--- src/rtl/reg_seq_pkg.sv ---
// Shared definitions for the register-file sequencer: opcodes, ALU
// operation encodings, FSM state codes and the decode result bundle.
package reg_seq_pkg;

  localparam logic [3:0] OP_NOP  = 4'h0;
  localparam logic [3:0] OP_ADD  = 4'h1;
  localparam logic [3:0] OP_SUB  = 4'h2;
  localparam logic [3:0] OP_AND  = 4'h3;
  localparam logic [3:0] OP_OR   = 4'h4;
  localparam logic [3:0] OP_ADDI = 4'h5;
  localparam logic [3:0] OP_SUBI = 4'h6;
  localparam logic [3:0] OP_JMP  = 4'h7;
  localparam logic [3:0] OP_HALT = 4'hF;

  localparam logic [1:0] ALU_ADD = 2'b00;
  localparam logic [1:0] ALU_SUB = 2'b01;
  localparam logic [1:0] ALU_AND = 2'b10;
  localparam logic [1:0] ALU_OR  = 2'b11;

  localparam logic [2:0] ST_IDLE  = 3'd0;
  localparam logic [2:0] ST_FETCH = 3'd1;
  localparam logic [2:0] ST_LOAD  = 3'd2;
  localparam logic [2:0] ST_READ  = 3'd3;
  localparam logic [2:0] ST_WB    = 3'd4;

  typedef struct packed {
    logic       reg_write;
    logic       alu_src;
    logic [1:0] alu_op;
    logic       is_jmp;
    logic       is_halt;
    logic       is_illegal;
  } dec_t;

endpackage

--- src/rtl/reg_seq_ctrl_if.sv ---
// Bundle between the sequencer, the instruction ROM, the register file/ALU
// pair and the start/done control side. The master modport is the sequencer.
// Handshake: start is a level sampled only while busy=0; one sampled start
// launches one program run, which ends with a single-cycle done pulse.
interface reg_seq_ctrl_if #(
  parameter int ADDR_W  = 8,
  parameter int INSTR_W = 16
);
  logic               start;
  logic [ADDR_W-1:0]  start_addr;
  logic [ADDR_W-1:0]  rom_addr;
  logic [INSTR_W-1:0] rom_rdata;
  logic [11:0]        instruction;
  logic               Reg_Write;
  logic               ALU_Src;
  logic               Reg_Store;
  logic [1:0]         alu_op;
  logic               Overflow;
  logic               busy;
  logic               done;
  logic               ovf_flag;
  logic               illegal;

  modport master (
    input  start, start_addr, rom_rdata, Overflow,
    output rom_addr, instruction, Reg_Write, ALU_Src, Reg_Store, alu_op,
           busy, done, ovf_flag, illegal
  );

  modport slave (
    output start, start_addr, rom_rdata, Overflow,
    input  rom_addr, instruction, Reg_Write, ALU_Src, Reg_Store, alu_op,
           busy, done, ovf_flag, illegal
  );
endinterface

--- src/rtl/reg_seq_decode.sv ---
// Pure combinational opcode decoder. Opcodes 8..E are not defined and are
// flagged illegal; they produce no register write and behave as NOP.
module reg_seq_decode
  import reg_seq_pkg::*;
(
  input  logic [3:0] opcode_i,
  output dec_t       dec_o
);

  // Map each opcode to its control bundle; everything defaults to a NOP.
  always_comb begin
    dec_o = '0;
    unique case (opcode_i)
      OP_NOP:  ;
      OP_ADD:  begin dec_o.reg_write = 1'b1; dec_o.alu_op = ALU_ADD; end
      OP_SUB:  begin dec_o.reg_write = 1'b1; dec_o.alu_op = ALU_SUB; end
      OP_AND:  begin dec_o.reg_write = 1'b1; dec_o.alu_op = ALU_AND; end
      OP_OR:   begin dec_o.reg_write = 1'b1; dec_o.alu_op = ALU_OR;  end
      OP_ADDI: begin
        dec_o.reg_write = 1'b1;
        dec_o.alu_src   = 1'b1;
        dec_o.alu_op    = ALU_ADD;
      end
      OP_SUBI: begin
        dec_o.reg_write = 1'b1;
        dec_o.alu_src   = 1'b1;
        dec_o.alu_op    = ALU_SUB;
      end
      OP_JMP:  dec_o.is_jmp  = 1'b1;
      OP_HALT: dec_o.is_halt = 1'b1;
      default: dec_o.is_illegal = 1'b1;
    endcase
  end

endmodule

--- src/rtl/reg_seq_ctrl.sv ---
// Multi-cycle sequencer: FETCH presents pc to the ROM, LOAD captures the
// word, READ lets the register file sample operands, WB strobes the write
// and advances pc. Four cycles per instruction; HALT returns to IDLE.
// ADDR_W/INSTR_W must match the parameters of the connected interface.
module reg_seq_ctrl
  import reg_seq_pkg::*;
#(
  parameter int ADDR_W  = 8,
  parameter int INSTR_W = 16
) (
  input  logic                 clk,
  input  logic                 rst_n,
  reg_seq_ctrl_if.master       bus,
  output logic [2:0]           dbg_state_o
);

  logic [2:0]         state_q, state_d;
  logic [ADDR_W-1:0]  pc_q, pc_d;
  logic [INSTR_W-1:0] instr_q, instr_d;
  logic               ovf_q, ovf_d;
  logic               ill_q, ill_d;
  dec_t               dec;
  logic               in_wb;

  reg_seq_decode u_decode (
    .opcode_i (instr_q[15:12]),
    .dec_o    (dec)
  );

  // Next-state logic for the FSM, program counter, instruction and stickies.
  always_comb begin
    state_d = state_q;
    pc_d    = pc_q;
    instr_d = instr_q;
    ovf_d   = ovf_q;
    ill_d   = ill_q;
    case (state_q)
      ST_IDLE: begin
        if (bus.start) begin
          pc_d    = bus.start_addr;
          ovf_d   = 1'b0;
          ill_d   = 1'b0;
          state_d = ST_FETCH;
        end
      end
      ST_FETCH: state_d = ST_LOAD;
      ST_LOAD: begin
        instr_d = bus.rom_rdata;
        state_d = ST_READ;
      end
      ST_READ:  state_d = ST_WB;
      ST_WB: begin
        if (dec.reg_write && bus.Overflow) ovf_d = 1'b1;
        if (dec.is_illegal)                ill_d = 1'b1;
        if (dec.is_halt) begin
          state_d = ST_IDLE;
        end else begin
          state_d = ST_FETCH;
          pc_d    = dec.is_jmp ? ADDR_W'(instr_q[7:0]) : pc_q + ADDR_W'(1);
        end
      end
      default: state_d = ST_IDLE;
    endcase
  end

  // State registers with synchronous active-low reset.
  always_ff @(posedge clk) begin
    if (!rst_n) begin
      state_q <= ST_IDLE;
      pc_q    <= '0;
      instr_q <= '0;
      ovf_q   <= 1'b0;
      ill_q   <= 1'b0;
    end else begin
      state_q <= state_d;
      pc_q    <= pc_d;
      instr_q <= instr_d;
      ovf_q   <= ovf_d;
      ill_q   <= ill_d;
    end
  end

  // Write strobe and done are qualified by rst_n so an aborted WB commits nothing.
  assign in_wb = (state_q == ST_WB) && rst_n;

  assign bus.rom_addr    = pc_q;
  assign bus.instruction = instr_q[11:0];
  assign bus.Reg_Write   = dec.reg_write;
  assign bus.ALU_Src     = dec.alu_src;
  assign bus.alu_op      = dec.alu_op;
  assign bus.Reg_Store   = in_wb;
  assign bus.done        = in_wb && dec.is_halt;
  assign bus.busy        = (state_q != ST_IDLE);
  assign bus.ovf_flag    = ovf_q;
  assign bus.illegal     = ill_q;
  assign dbg_state_o     = state_q;

endmodule
--- src/flat_wrapper.sv ---
// flat-port wrapper written by rule: the top's interface ports become plain ports
module reg_seq_ctrl_flat import reg_seq_pkg::*;
#(
  parameter int ADDR_W  = 8,
  parameter int INSTR_W = 16
)
  (clk, rst_n, dbg_state_o, bus_start, bus_start_addr, bus_rom_rdata, bus_Overflow, bus_rom_addr, bus_instruction, bus_Reg_Write, bus_ALU_Src, bus_Reg_Store, bus_alu_op, bus_busy, bus_done, bus_ovf_flag, bus_illegal);
  reg_seq_ctrl_if #(.ADDR_W(ADDR_W), .INSTR_W(INSTR_W)) bus_i ();
  input  logic clk;
  input  logic rst_n;
  output logic [2:0] dbg_state_o;
  input wire logic [$bits(bus_i.start)-1:0] bus_start;
  input wire logic [$bits(bus_i.start_addr)-1:0] bus_start_addr;
  input wire logic [$bits(bus_i.rom_rdata)-1:0] bus_rom_rdata;
  input wire logic [$bits(bus_i.Overflow)-1:0] bus_Overflow;
  output wire logic [$bits(bus_i.rom_addr)-1:0] bus_rom_addr;
  output wire logic [$bits(bus_i.instruction)-1:0] bus_instruction;
  output wire logic [$bits(bus_i.Reg_Write)-1:0] bus_Reg_Write;
  output wire logic [$bits(bus_i.ALU_Src)-1:0] bus_ALU_Src;
  output wire logic [$bits(bus_i.Reg_Store)-1:0] bus_Reg_Store;
  output wire logic [$bits(bus_i.alu_op)-1:0] bus_alu_op;
  output wire logic [$bits(bus_i.busy)-1:0] bus_busy;
  output wire logic [$bits(bus_i.done)-1:0] bus_done;
  output wire logic [$bits(bus_i.ovf_flag)-1:0] bus_ovf_flag;
  output wire logic [$bits(bus_i.illegal)-1:0] bus_illegal;
  assign bus_i.start = bus_start;
  assign bus_i.start_addr = bus_start_addr;
  assign bus_i.rom_rdata = bus_rom_rdata;
  assign bus_i.Overflow = bus_Overflow;
  assign bus_rom_addr = bus_i.rom_addr;
  assign bus_instruction = bus_i.instruction;
  assign bus_Reg_Write = bus_i.Reg_Write;
  assign bus_ALU_Src = bus_i.ALU_Src;
  assign bus_Reg_Store = bus_i.Reg_Store;
  assign bus_alu_op = bus_i.alu_op;
  assign bus_busy = bus_i.busy;
  assign bus_done = bus_i.done;
  assign bus_ovf_flag = bus_i.ovf_flag;
  assign bus_illegal = bus_i.illegal;
  reg_seq_ctrl #(.ADDR_W(ADDR_W), .INSTR_W(INSTR_W)) u_core (.clk(clk), .rst_n(rst_n), .bus(bus_i), .dbg_state_o(dbg_state_o));
endmodule
--- config.mk ---
export PLATFORM = ihp-sg13g2
export DESIGN_NAME = reg_seq_ctrl_flat
export DESIGN_NICKNAME = d
export VERILOG_FILES = /design/src/rtl/reg_seq_pkg.sv /design/src/rtl/reg_seq_ctrl_if.sv /design/src/rtl/reg_seq_decode.sv /design/src/rtl/reg_seq_ctrl.sv /design/src/flat_wrapper.sv
export SDC_FILE = /design/constraint.sdc
export NUM_CORES = 1
export LEC_CHECK = 0
export ABC_CLOCK_PERIOD_IN_PS = 2780
export BUFFER_PORTS_ARGS = -buffer_cell sg13g2_buf_2
export CAP_MARGIN = 20
export CORE_AREA = 20 20 108 89
export CTS_CLUSTER_DIAMETER = 50
export DETAILED_ROUTE_END_ITERATION = 12
export DIE_AREA = 0 0 128 109
export PLACE_DENSITY = 0.83
export SETUP_SLACK_MARGIN = 0.2
export SYNTH_ARGS = -nofsm -noshare
export SYNTH_HDL_FRONTEND = slang
export SYNTH_SLANG_ARGS = --single-unit
--- constraint.sdc ---
create_clock -name clk -period 2.78 [get_ports clk]
set_input_delay 0.556 -clock clk [delete_from_list [all_inputs] [get_ports clk]]
set_output_delay 0.556 -clock clk [all_outputs]
set_load 0.005 [all_outputs]
# Word level (Yosys, flattened, before mapping)
# Index checks and enable logic that the tools add are counted.
dict set report word_totals {
  register_bits 29
  output_inout_bits 32
  romBits 0
  latchBits 0
  ram_bits 0
  word_cells 53
  n_memories 0
  in_bits 28
}
dict set report classes {
  n_shift 0
  multipliers 0
  bitwise 0
  n_eq_ne 16
  n_reduce_logical 14
  magnitude_cmp 0
  n_div 0
  n_addsub 1
  muxes 17
}
# cell count
set ops {}
lappend ops {{2-to-1 mux 8 bit} 3}
lappend ops {{== test 4 x 3 -> 1 bit (second input constant)} 4}
lappend ops {{one-hot mux 8 bit (2 select lines)} 1}
lappend ops {{one-hot mux 3 bit (5 select lines)} 1}
lappend ops {{AND reduction 3 bit} 3}
lappend ops {{OR reduction 9 bit} 1}
lappend ops {{adder 8 x 1 -> 8 bit (second input constant)} 1}
lappend ops {{== test 4 x 2 -> 1 bit (second input constant)} 2}
lappend ops {{2-to-1 mux 1 bit} 8}
lappend ops {{== test 3 x 2 -> 1 bit (second input constant)} 2}
lappend ops {{inequality test 2 bit (second input constant)} 3}
lappend ops {{one-hot mux 2 bit (3 select lines)} 1}
lappend ops {{OR reduction 6 bit} 1}
lappend ops {{== test 4 x 1 -> 1 bit (second input constant)} 1}
lappend ops {{== test 4 bit (second input constant)} 1}
lappend ops {{logical NOT 4 bit} 1}
lappend ops {{one-hot mux 1 bit (2 select lines)} 2}
lappend ops {{OR reduction 2 bit} 2}
lappend ops {{== test 3 x 1 -> 1 bit (second input constant)} 1}
lappend ops {{== test 3 bit (second input constant)} 1}
lappend ops {{logical AND 1 bit} 3}
lappend ops {{logical NOT 3 bit} 1}
lappend ops {{2-to-1 mux 3 bit} 1}
lappend ops {{nonzero test 3 bit} 1}
lappend ops {{other kinds (2)} 2}

# Depth between registers and ports, before layout
# Gate-level depths: netlist of the first run.
dict set report logic_depth {
  ltp_word 6
  mapped_depth 7
}

# Hierarchy
# From an unflattened synthesis of the first run, not the netlist that was laid out.
dict set report unflattened {
  cells_unflattened 213
  hier_area_um2 3175.2
}
# module n_inst cells_each seq_area_each_um2 area_each_um2
set modules_own_cells {}
lappend modules_own_cells {reg_seq_ctrl 1 197 1420.7 3030.0}
lappend modules_own_cells {reg_seq_decode 1 16 0.0 145.2}

# Worst setup path after synthesis of the first run
# OpenSTA, ideal clock, no wires.
dict set report synth_timing {
  path_kind {input port to output port}
  start {input rst_n}
  end {output bus_done}
  slack_ps 1363
  cell_stages 3
  path_buffers 1
  arrival_ps 861
  path_cell_list {buf_2 -> inv_1 -> nor3_1}
}
dict set report synth_between {
  elab_chain_cells 2
}
# item line_no
set synth_lines {}
lappend synth_lines {{start, declared} flat_wrapper.sv:10} ;# input logic rst_n;
lappend synth_lines {{logical AND 1 bit} reg_seq_ctrl.sv:84} ;# assign in_wb = (state_q == ST_WB) && rst_n;
lappend synth_lines {{logical AND 1 bit} reg_seq_ctrl.sv:92} ;# assign bus.done = in_wb && dec.is_halt;
lappend synth_lines {{end, declared} flat_wrapper.sv:23} ;# output wire logic [$bits(bus_i.done)-1:0] bus_done;
# Every way passes these cells.

# Final worst setup path of the first run
dict set report layout_timing {
  start {register u_core.state_q[2] (netlist: u_core.dbg_state_o[2])}
  end {output bus_done}
}
dict set report layout_between {
  elab_chain_cells 3
}
# item line_no
set layout_lines {}
lappend layout_lines {{start, declared} reg_seq_ctrl.sv:17} ;# logic [2:0] state_q, state_d;
lappend layout_lines {{start signal, assigned} reg_seq_ctrl.sv:75} ;# state_q <= state_d;
lappend layout_lines {{== test 3 bit} reg_seq_ctrl.sv:84}
lappend layout_lines {{logical AND 1 bit} reg_seq_ctrl.sv:84}
lappend layout_lines {{logical AND 1 bit} reg_seq_ctrl.sv:92}
# Every way passes these cells.

==> results of run 1 <==
[final cells by class]
type | instances | area [um^2]
Fill cell | 280 | 1830
Multi-Input combinational cell | 127 | 1420
Timing Repair Buffer | 68 | 601
Sequential cell | 29 | 1420
Clock inverter | 3 | 16.3
Tie cell | 29 | 210
Clock buffer | 9 | 131
Inverter | 3 | 16.3
[flip-flops by register name, summed over array words and instances, names as in the netlist]
name / cells
u_core.bus.rom_addr: 8
u_core.bus.ovf_flag: 1
u_core.instr_q: 16
u_core.bus.illegal: 1
u_core.dbg_state_o: 3
[where the power goes]
part	total, uW	switching (uW)	internal (uW)
logic	141	63.3	77.9
registers	630	24.0	606
clock network	225	104	121
[per-layer routing]
layer | vias to the layer above | GRT usage (%)
Metal2 | 589 | 15.9
Metal1 | 779 | -
Metal3 | 8 | 10.7
Metal5 | - | 0
Metal4 | 0 | 0
[layout by cell type, fill, tap and decap left out, types with 2 or more instances in the layout]
cell type   n
nor2b_1     2
nand2b_1    2
xnor2_1     2
and2_1     16
nand2_2     3
nand3_1     5
nor2_1      8
inv_1       6
buf_2      59
a21oi_2     4
buf_1       9
a21oi_1    12
mux2_2      3
o21ai_1    15
buf_4       9
tiehi      29
nor3_1      8
xor2_1      6
a22oi_1     3
mux2_1     16
dfrbpq_1   29
nand2_1     9
a21o_1      5
[kinds of logic after synthesis]
kind of cell / Yosys count
and+or+nand+nor: 61
muxes: 19
AOI/OAI and AO/OA: 39
xor gates and xnor gates: 8
DFF: 29
buffers and inverters: 25
other: 1
[stage by stage]
stage | worst slack [ns] | hold WS (ns) | total power [uW] | std cells
floorplan | 1.36 | 0.280 | 732 | 210
global placement | 1.26 | 0.292 | 775 | 256
detailed placement | 1.24 | 0.291 | 778 | 256
CTS | 1.20 | 0.301 | 1000 | 268
global route | 1.12 | 0.323 | 1040 | 268
finish | 1.20 | 0.306 | 997 | 268
[worst max path at each step]
stage / startpoint / end / depth (start not counted)
finish: u_core.dbg_state_o[2]$_SDFFE_PN0P_ / bus_done / 4
global route: u_core.dbg_state_o[2]$_SDFFE_PN0P_ / u_core.bus.rom_addr[0]$_SDFFE_PN0P_ / 6
CTS: u_core.dbg_state_o[2]$_SDFFE_PN0P_ / bus_done / 4
detailed placement: rst_n / bus_done / 4
global placement: rst_n / bus_done / 4
floorplan: rst_n / bus_done / 3
[critical path, delay by kind of cell, from the launching register on]
family	cells	cell delay [ns]
buffers and inverters	1	0.11
flip-flops	1	0.27
AND/OR/NAND/NOR	3	0.42
==> results.py, run 1 <==
metrics = {
    "final_layout": {
        "syn2layout_area_growth_pct": 22.6,
        "drive_gt1_share_pct": 30.6,
        "final_util_pct": 67.6,
        "fin_area_um2": 3820,
        "nets": 295,
        "diodes": 0,
    },
    "critical_path": {
        "path_class": "flop to output port",
        "worstPathRequired_ns": 2.22,
        "worstPathCellList": "nand2b_1 > or2_1 > nor3_1 > buf_2",
        "r2r_slack_ns": 1.24,
        "r2r_end": "u_core.bus.rom_addr[0]$_SDFFE_PN0P_",
        "reg2reg_from": "u_core.dbg_state_o[2]$_SDFFE_PN0P_",
        "ff2ff_path_depth": 6,
        "cp_max_fo": 8,
        "crit_arrival_ns": 1.03,
        "worst_path_max_delay_cell": "dfrbpq_1",
        "cp-end-kind": "output port",
        "start_kind": "flop",
        "slowest_delay_ns": 0.27,
    },
    "timing": {
        "fmax_ghz": 0.632,
        "slew_viol_final": 0,
        "hold_violations": 0,
        "tightestPinTransition_ns": 0.450,
        "finClkSkew_ns": 0.00565,
        "timing.final.crit_share_pct": 56.9,
        "finalSetupViolations": 0,
        "slew_headroom_pct": 82.1,
        "final.min_clock_period_ns": 1.58,
        "drv_fanout": 0,
        "rsz0062_at_grt": "false",
        "fin_tns_setup_ns": 0,
    },
    "hold_path": {
        "holdPathStages": 2,
        "min_from": "u_core.bus.ovf_flag$_SDFFE_PN0P_",
        "hold_end": "u_core.bus.ovf_flag$_SDFFE_PN0P_",
        "hold_path.class": "flop to flop",
    },
    "detailed_routing": {
        "firstDrtPassIters": 4,
        "post_drt_wl_per_cell_um": 23.2,
        "via_per_inst": 5.13,
        "dr_wl_metal3_mm": 2.80,
        "ant_nets": 0,
        "post-route-drc-count": 0,
        "wl_mm": 6.23,
        "drtIter0Drc": 61,
        "via_count": 1376,
        "metal2Wirelength_mm": 3.36,
        "dr_wl_metal4_um": 69,
        "top_layer": "Metal4",
    },
    "logic_synthesis": {
        "synth_seq_cells": 29,
        "synth_area_um2": 3110,
        "synth_comb_area_leader": "simple AND/OR/NAND/NOR gates",
        "synth_commonest_cells": "dfrbpq_1 (29), and2_1 (16), mux2_1 (16)",
        "synth_top_cell_area_share_pct": 45.7,
        "yosysWarnings": 1,
        "yosysUniqueCellTypes": 32,
        "synthMuxAreaShare_pct": 11.3,
        "synthXorXnorAreaFrac_pct": 3.73,
        "seq_area_frac_synth_pct": 45.7,
        "yosys.area.top_type": "dfrbpq_1",
        "yosysMostFrequentCell": "dfrbpq_1",
        "synthCells": 182,
        "synth-compound-area-share_pct": 12.8,
        "syn_avg_cell_area_um2": 17.1,
        "yosys.area_share.simple_pct": 17.8,
        "synthTopCellsByArea": "dfrbpq_1 (46%), mux2_1 (9.3%), and2_1 (4.7%)",
        "synth_flop_cell": "dfrbpq_1",
    },
    "grt": {
        "grt_pass1_vias": 1500,
        "grt_pass1_wl_mm": 9.78,
        "overflow": 0,
        "antenna_found_initial": 0,
        "grt_max_degree": 9,
        "grt_usage_pct": 6.52,
    },
    "pwr": {
        "ir_drop_mv": 2.82,
        "p_leak_uw": 0.136,
        "power.density_nw_per_um2": 261,
    },
    "clock_tree": {
        "cts_setup_buffers": 0,
        "ctsHtreeMaxLevel": 3,
        "cts.sinks": 29,
        "numCtsBuffers": 9,
        "clockBufferDepth": 2,
        "clkLatencyLatePin_ns": 0.22,
        "postCtsResizedCells": 0,
        "cts.clk_slew.worst_paths_ns": 0.04,
        "cts_root_buffer": "buf_4",
        "cts_tree": "done",
        "ctsHoldBuffers": 0,
    },
    "floorplanning": {
        "tap-cell-count": 0,
        "io_pins": 60,
        "floorplan.initialDensity_pct": 55.1,
        "core_um2": 5640,
        "num_rows": 17,
        "chipHeight_um": 109,
        "dieWidth_um": 128,
        "dieArea_um2": 14000,
    },
    "placement": {
        "placed_area_um2": 3670,
        "io_buffers": 59,
        "hpwl_mm": 5.06,
        "place.gp.congestion": 0.532,
    },
    "flow_run": {
        "cap_violations": 0,
    },
    "status": {
        "outcome": "complete, no violations",
    },
}
(Power assumes the default switching activity.)
==> inputs of run 2 (changes only) <==
--- a/config.mk
+++ b/config.mk
@@ -5,14 +5,15 @@
 export SDC_FILE = /design/constraint.sdc
 export NUM_CORES = 1
 export LEC_CHECK = 0
-export ABC_CLOCK_PERIOD_IN_PS = 2780
+export ABC_AREA = 1
+export ABC_CLOCK_PERIOD_IN_PS = 1300
 export BUFFER_PORTS_ARGS = -buffer_cell sg13g2_buf_2
 export CAP_MARGIN = 20
-export CORE_AREA = 20 20 108 89
+export CORE_AREA = 20 20 113 93
 export CTS_CLUSTER_DIAMETER = 50
 export DETAILED_ROUTE_END_ITERATION = 12
-export DIE_AREA = 0 0 128 109
-export PLACE_DENSITY = 0.83
+export DIE_AREA = 0 0 133 113
+export PLACE_DENSITY = 0.74
 export SETUP_SLACK_MARGIN = 0.2
 export SYNTH_ARGS = -nofsm -noshare
 export SYNTH_HDL_FRONTEND = slang
==> constraint.sdc (replaced) <==
create_clock -name clk -period 1.3 [get_ports clk]
set_input_delay 0.26 -clock clk [delete_from_list [all_inputs] [get_ports clk]]
set_output_delay 0.26 -clock clk [all_outputs]
set_load 0.005 [all_outputs]
==> results.py, run 2 <==
metrics = {
    "timing": {
        "finClkSkew_ns": 0.00548,
        "final.min_clock_period_ns": 1.15,
        "rsz0062_at_grt": "true",
        "slew_viol_final": 0,
        "tightestPinTransition_ns": 0.210,
        "slew_headroom_pct": 91.6,
        "timing.final.crit_share_pct": 88.7,
        "finalHoldWorstSlack_ns": 0.236,
        "fin_tns_setup_ns": 0,
        "hold_violations": 0,
        "finalSetupViolations": 0,
        "drv_fanout": 0,
        "fmax_ghz": 0.867,
    },
    "clock_tree": {
        "cts.sinks": 29,
        "ctsHoldBuffers": 0,
        "clkLatencyLatePin_ns": 0.22,
        "clockBufferDepth": 2,
        "numCtsBuffers": 9,
        "cts.clk_slew.worst_paths_ns": 0.04,
        "cts_root_buffer": "buf_4",
        "cts_tree": "done",
        "ctsHtreeMaxLevel": 3,
    },
    "critical_path": {
        "crit_arrival_ns": 1.25,
        "cp_num_buf_inv": 8,
        "crit_start": "u_core.instr_q[12]$_SDFFE_PN0P_",
        "path_delay_family": "buffers and inverters",
        "worstPathCellList": "nand2_2 > nor2_2 > buf_1 > buf_2 > buf_1 > buf_1 > buf_1 > buf_1 > buf_1 > buf_1 > nor2_2 > a22oi_1 > nor2_1",
        "cp-end-kind": "flop",
        "r2r_end": "u_core.bus.illegal$_SDFFE_PN0P_",
        "crit_top_cell": "buf_1",
        "cp_max_fo": 4,
        "reg2reg_from": "u_core.instr_q[12]$_SDFFE_PN0P_",
        "ff2ff_path_depth": 13,
        "path_class": "flop to flop",
        "worst_path_max_delay_cell": "dfrbpq_2",
        "start_kind": "flop",
        "slowest_delay_ns": 0.20,
        "r2r_slack_ns": 0.15,
        "worstPathRequired_ns": 1.40,
    },
    "logic_synthesis": {
        "synth_commonest_cells": "a21oi_1 (37), o21ai_1 (30), dfrbpq_1 (29), inv_1 (29), buf_1 (18)",
        "synth_seq_cells": 29,
        "yosysMostFrequentCell": "a21oi_1",
        "yosysUniqueCellTypes": 29,
        "synth_area_um2": 2900,
        "yosys.area.top_type": "dfrbpq_1",
        "seq_area_frac_synth_pct": 49.1,
        "yosysWarnings": 1,
        "synthCells": 205,
        "synthTopCellsByArea": "dfrbpq_1 (49%), a21oi_1 (12%), o21ai_1 (9.4%)",
        "synth_top_cell_area_share_pct": 49.1,
        "syn_avg_cell_area_um2": 14.1,
        "synth_flop_cell": "dfrbpq_1",
    },
    "detailed_routing": {
        "dr_wl_metal3_mm": 3.35,
        "wl_mm": 7.16,
        "via_count": 1687,
        "via_per_inst": 4.98,
        "drtIter0Drc": 81,
        "firstDrtPassIters": 4,
        "post-route-drc-count": 0,
        "ant_nets": 0,
        "metal2Wirelength_mm": 3.61,
        "post_drt_wl_per_cell_um": 21.1,
        "dr_wl_metal4_um": 200,
    },
    "pwr": {
        "total_power_uw": 2270,
        "p_leak_uw": 0.154,
        "p_sw_share_pct": 21.4,
        "power.density_nw_per_um2": 541,
        "power_frac_comb_pct": 17.7,
        "intPower_uw": 1790,
        "switchingPower_uw": 486,
        "ir_drop_mv": 4.80,
        "clkPwrFrac_pct": 21.3,
        "pwr-share-seq_pct": 60.9,
    },
    "grt": {
        "grt_pass1_vias": 1665,
        "overflow": 0,
        "grt_pass1_wl_mm": 10.5,
        "grt_usage_pct": 6.61,
        "grt_max_degree": 9,
        "antenna_found_initial": 0,
    },
    "final_layout": {
        "diodes": 0,
        "top_register": "u_core.instr_q",
        "final_common_cell": "buf_2",
        "largest_reg_flops": 16,
        "nets": 366,
        "syn2layout_area_growth_pct": 45.1,
        "final_util_pct": 66.7,
        "stdcell_count": 339,
        "drive_gt1_share_pct": 34.8,
        "layout_common_cells": "buf_2 (65), buf_1 (45), a21oi_1 (32), o21ai_1 (30), tiehi (29)",
    },
    "hold_path": {
        "hold_path.class": "input pin to flop",
        "min_from": "rst_n",
        "holdPathStages": 3,
        "hold_end": "u_core.instr_q[15]$_SDFFE_PN0P_",
    },
    "floorplanning": {
        "chipHeight_um": 113,
        "core_um2": 6300,
        "io_pins": 60,
        "num_rows": 18,
        "dieWidth_um": 133,
        "dieArea_um2": 15000,
        "tap-cell-count": 0,
        "floorplan.initialDensity_pct": 45.9,
    },
    "placement": {
        "placed_cells": 287,
        "io_buffers": 59,
        "hpwl_mm": 5.30,
        "place.gp.congestion": 0.538,
    },
    "flow_run": {
        "cap_violations": 0,
    },
    "status": {
        "outcome": "complete, no violations",
    },
}
[run 2: cell types whose count changed in the layout (fill, tap and decap cells not counted), sizes merged, moves of 2 or more]
| cell | before | now |
|---|---|---|
| a21o | 5 | 1 |
| o21ai | 15 | 30 |
| xnor2 | 2 | 0 |
| inv | 6 | 35 |
| mux2 | 19 | 0 |
| buf | 77 | 124 |
| and3 | 2 | 0 |
| a22oi | 3 | 7 |
| xor2 | 6 | 1 |
| nor2 | 9 | 16 |
| a21oi | 16 | 38 |
| nor3 | 9 | 5 |
| and2 | 16 | 1 |
[run 2: power by group through the flow]
stage | Sequential, uW | Clock (uW) | Combinational, uW
after CTS | 1380 | 496 | 345
after detailed placement | 1390 | 0 | 330
after global placement | 1390 | 0 | 327
final | 1390 | 485 | 403
after global routing | 1390 | 531 | 452
after floorplan | 1380 | 0 | 192
[run 2: final cells by class]
type                    count  area (um^2)
fillers                   337         2100
flip-flops and latches     29         1440
multi-input cells         122         1190
repair buffers            115         1030
tie cells                  29          210
inverters                  32          191
clock buffers               9          131
clock inverters             3         16.3
[run 2: timing repair]
| item | 4_1_cts | 5_1_grt |
|---|---|---|
| gates resized for setup | 17 | 27 |
| setup buffers | 21 | 19 |
| pin swaps | 4 | 15 |
| endpoints found under the setup margin | 12 | 27 |
| hold endpoints to repair | 0 | 0 |
[run 2: worst register-to-register path, delay by kind of cell, from the launching register on]
| family | cells | stage delay (ns) |
|---|---|---|
| AND/OR/NAND/NOR | 4 | 0.21 |
| buffers and inverters | 8 | 0.54 |
| flip-flops | 1 | 0.20 |
| AO/OA/AOI/OAI | 1 | 0.08 |
[run 2: metrics by stage]
stage / setup WS, ns / instance area (um^2)
floorplan: 0.314 / 3100
global placement: 0.191 / 3590
detailed placement: 0.135 / 3590
CTS: 0.174 / 3950
global route: 0.0673 / 4200
finish: 0.147 / 4200
[run 2: cells by family (layout without fill, tap and decap cells)]
group                  after synthesis  after routing  share of synthesized area (%)
other                                1             29                          0.251
buffers and inverters               53            159                           12.0
XOR/XNOR                             1              1                          0.501
AND/OR/NAND/NOR                     44             44                           13.2
AO/OA/AOI/OAI                       77             77                           25.1
flip-flops                          29             29                           49.1
[run 2: worst max path at each step]
stage                                          end  slack [ns]  cells after the start
5_1_grt            u_core.bus.illegal$_SDFFE_PN0P_        0.07                     13
4_1_cts                              bus_Reg_Store        0.17                      7
6_report           u_core.bus.illegal$_SDFFE_PN0P_        0.15                     13
3_5_place_dp   u_core.bus.rom_addr[1]$_SDFFE_PN0P_        0.14                      9
2_1_floorplan  u_core.bus.rom_addr[7]$_SDFFE_PN0P_        0.31                      8
3_3_place_gp   u_core.bus.rom_addr[1]$_SDFFE_PN0P_        0.19                      9
[run 2: routing by layer]
layer | vias to the layer above | global-route usage, % | part of all wire, %
Metal1 | 934 | - | -
Metal2 | 722 | 15.4 | 50
Metal3 | 31 | 11.5 | 47
Metal4 | 0 | 0 | 2.8
Metal5 | - | 0 | 0
==> inputs of run 3 (changes only) <==
--- a/config.mk
+++ b/config.mk
@@ -13,6 +13,7 @@
 export CTS_CLUSTER_DIAMETER = 50
 export DETAILED_ROUTE_END_ITERATION = 12
 export DIE_AREA = 0 0 133 113
+export MAX_ROUTING_LAYER = Metal4
 export PLACE_DENSITY = 0.74
 export SETUP_SLACK_MARGIN = 0.2
 export SYNTH_ARGS = -nofsm -noshare
==> results.py, run 3 (synthesis results as in run 2) <==
metrics = {
    "clock_tree": {
        "ctsHtreeMaxLevel": 3,
        "cts_tree": "done",
        "clockBufferDepth": 2,
        "clkLatencyLatePin_ns": 0.22,
        "ctsHoldBuffers": 0,
        "numCtsBuffers": 9,
        "cts.sinks": 29,
        "cts_root_buffer": "buf_4",
        "cts.clk_slew.worst_paths_ns": 0.04,
    },
    "final_layout": {
        "final_util_pct": 66.8,
        "syn2layout_area_growth_pct": 45.4,
        "final_common_cell": "buf_2",
        "top_register": "u_core.instr_q",
        "drive_gt1_share_pct": 34.7,
        "diodes": 0,
        "nets": 367,
        "stdcell_count": 340,
        "layout_common_cells": "buf_2 (65), buf_1 (46), a21oi_1 (32), o21ai_1 (30), tiehi (29)",
        "num-fill-cells": 336,
        "largest_reg_flops": 16,
    },
    "critical_path": {
        "worstPathRequired_ns": 1.40,
        "cp_max_fo": 4,
        "slowest_delay_ns": 0.20,
        "cp-end-kind": "flop",
        "crit_top_cell": "buf_1",
        "path_class": "flop to flop",
        "worstPathCellList": "nand2_2 > nor2_2 > buf_1 > buf_2 > buf_1 > buf_1 > buf_1 > buf_1 > buf_1 > buf_1 > nor2_2 > a22oi_1 > nor2_1",
        "crit_arrival_ns": 1.25,
        "start_kind": "flop",
        "worst_path_max_delay_cell": "dfrbpq_2",
    },
    "placement": {
        "hpwl_mm": 5.30,
        "placed_cells": 287,
        "pre_cts_slack_ns": 0.135,
        "io_buffers": 59,
        "place.gp.congestion": 0.671,
    },
    "timing": {
        "timing.final.ws_setup_ns": 0.149,
        "hold_violations": 0,
        "final.min_clock_period_ns": 1.15,
        "rsz0062_at_grt": "true",
        "finalSetupViolations": 0,
        "finalHoldWorstSlack_ns": 0.234,
        "drv_fanout": 0,
        "finClkSkew_ns": 0.00570,
        "tightestPinTransition_ns": 0.214,
        "timing.final.crit_share_pct": 88.5,
        "fmax_ghz": 0.869,
        "slew_viol_final": 0,
        "slew_headroom_pct": 91.5,
        "fin_tns_setup_ns": 0,
    },
    "detailed_routing": {
        "wl_mm": 7.17,
        "ant_nets": 0,
        "via_count": 1691,
        "post_drt_wl_per_cell_um": 21.1,
        "firstDrtPassIters": 4,
        "via_per_inst": 4.97,
        "drtIter0Drc": 107,
        "post-route-drc-count": 0,
    },
    "grt": {
        "grt_pass1_vias": 1668,
        "grt_max_degree": 9,
        "grt_pass1_wl_mm": 10.5,
        "grt_usage_pct": 9.25,
        "overflow": 0,
        "antenna_found_initial": 0,
    },
    "floorplanning": {
        "floorplan.initialDensity_pct": 45.9,
        "chipHeight_um": 113,
        "dieArea_um2": 15000,
        "io_pins": 60,
        "dieWidth_um": 133,
        "num_rows": 18,
        "tap-cell-count": 0,
        "core_um2": 6300,
    },
    "flow_run": {
        "cap_violations": 0,
    },
    "status": {
        "outcome": "complete, no violations",
    },
    "hold_path": {
        "hold_path.class": "input pin to flop",
    },
    "pwr": {
        "ir_drop_mv": 4.22,
        "p_leak_uw": 0.154,
        "power.density_nw_per_um2": 541,
    },
}
-- run 3: cell types whose count changed in the layout (fill, tap and decap cells not counted), sizes merged --
cell,change
buf,+1
-- run 3: final timing paths --
path	cells past startpoint	endpoint	from	slack [ns]
setup reg to reg	13	u_core.bus.illegal$_SDFFE_PN0P_	u_core.instr_q[12]$_SDFFE_PN0P_	0.15
setup / recovery	13	u_core.bus.illegal$_SDFFE_PN0P_	u_core.instr_q[12]$_SDFFE_PN0P_	0.15
hold reg to reg	2	u_core.instr_q[11]$_SDFFE_PN0P_	u_core.instr_q[11]$_SDFFE_PN0P_	0.29
hold / removal	3	u_core.instr_q[15]$_SDFFE_PN0P_	rst_n	0.23
-- run 3: timing repair --
action | 4_1_cts | 5_1_grt
pin swaps | 4 | 15
endpoints found under the setup margin | 12 | 27
resized for setup | 17 | 27
setup buffers | 21 | 20
endpoints found under the hold margin | 0 | 0
-- run 3: area by class of cell --
class	count	area (um^2)	share of cell area, %
clock buffers	9	131	3.10
clock inverters	3	16.3	0.388
inverters	32	191	4.53
multi-input cells	122	1190	28.3
flip-flops and latches	29	1440	34.2
tie cells	29	210	5.00
repair buffers	116	1030	24.5
-- run 3: critical path: cells and delay by family, from the launching register on --
family / cells / cell delay, ns
AND/OR/NAND/NOR: 4 / 0.21
flip-flops: 1 / 0.20
AO/OA/AOI/OAI: 1 / 0.08
buffers and inverters: 8 / 0.54
-- run 3: per-layer routing --
layer | global-route usage [%] | vias up | wire [um]
Metal2 | 15.4 | 720 | 3590
Metal1 | - | 938 | -
Metal4 | 0 | 0 | 218
Metal5 | - | - | 0
Metal3 | 11.5 | 33 | 3360
-- run 3: through the flow --
step	total power, uW	instance area (um^2)
floorplan	1570	3100
CTS	2230	3950
detailed placement	1720	3590
global route	2380	4210
global placement	1720	3590
finish	2280	4210
-- run 3: power by group --
part	total, uW	switching, uW	internal [uW]
registers	1390	47.4	1340
clock network	488	228	260
logic	403	213	190
total	2280	488	1790
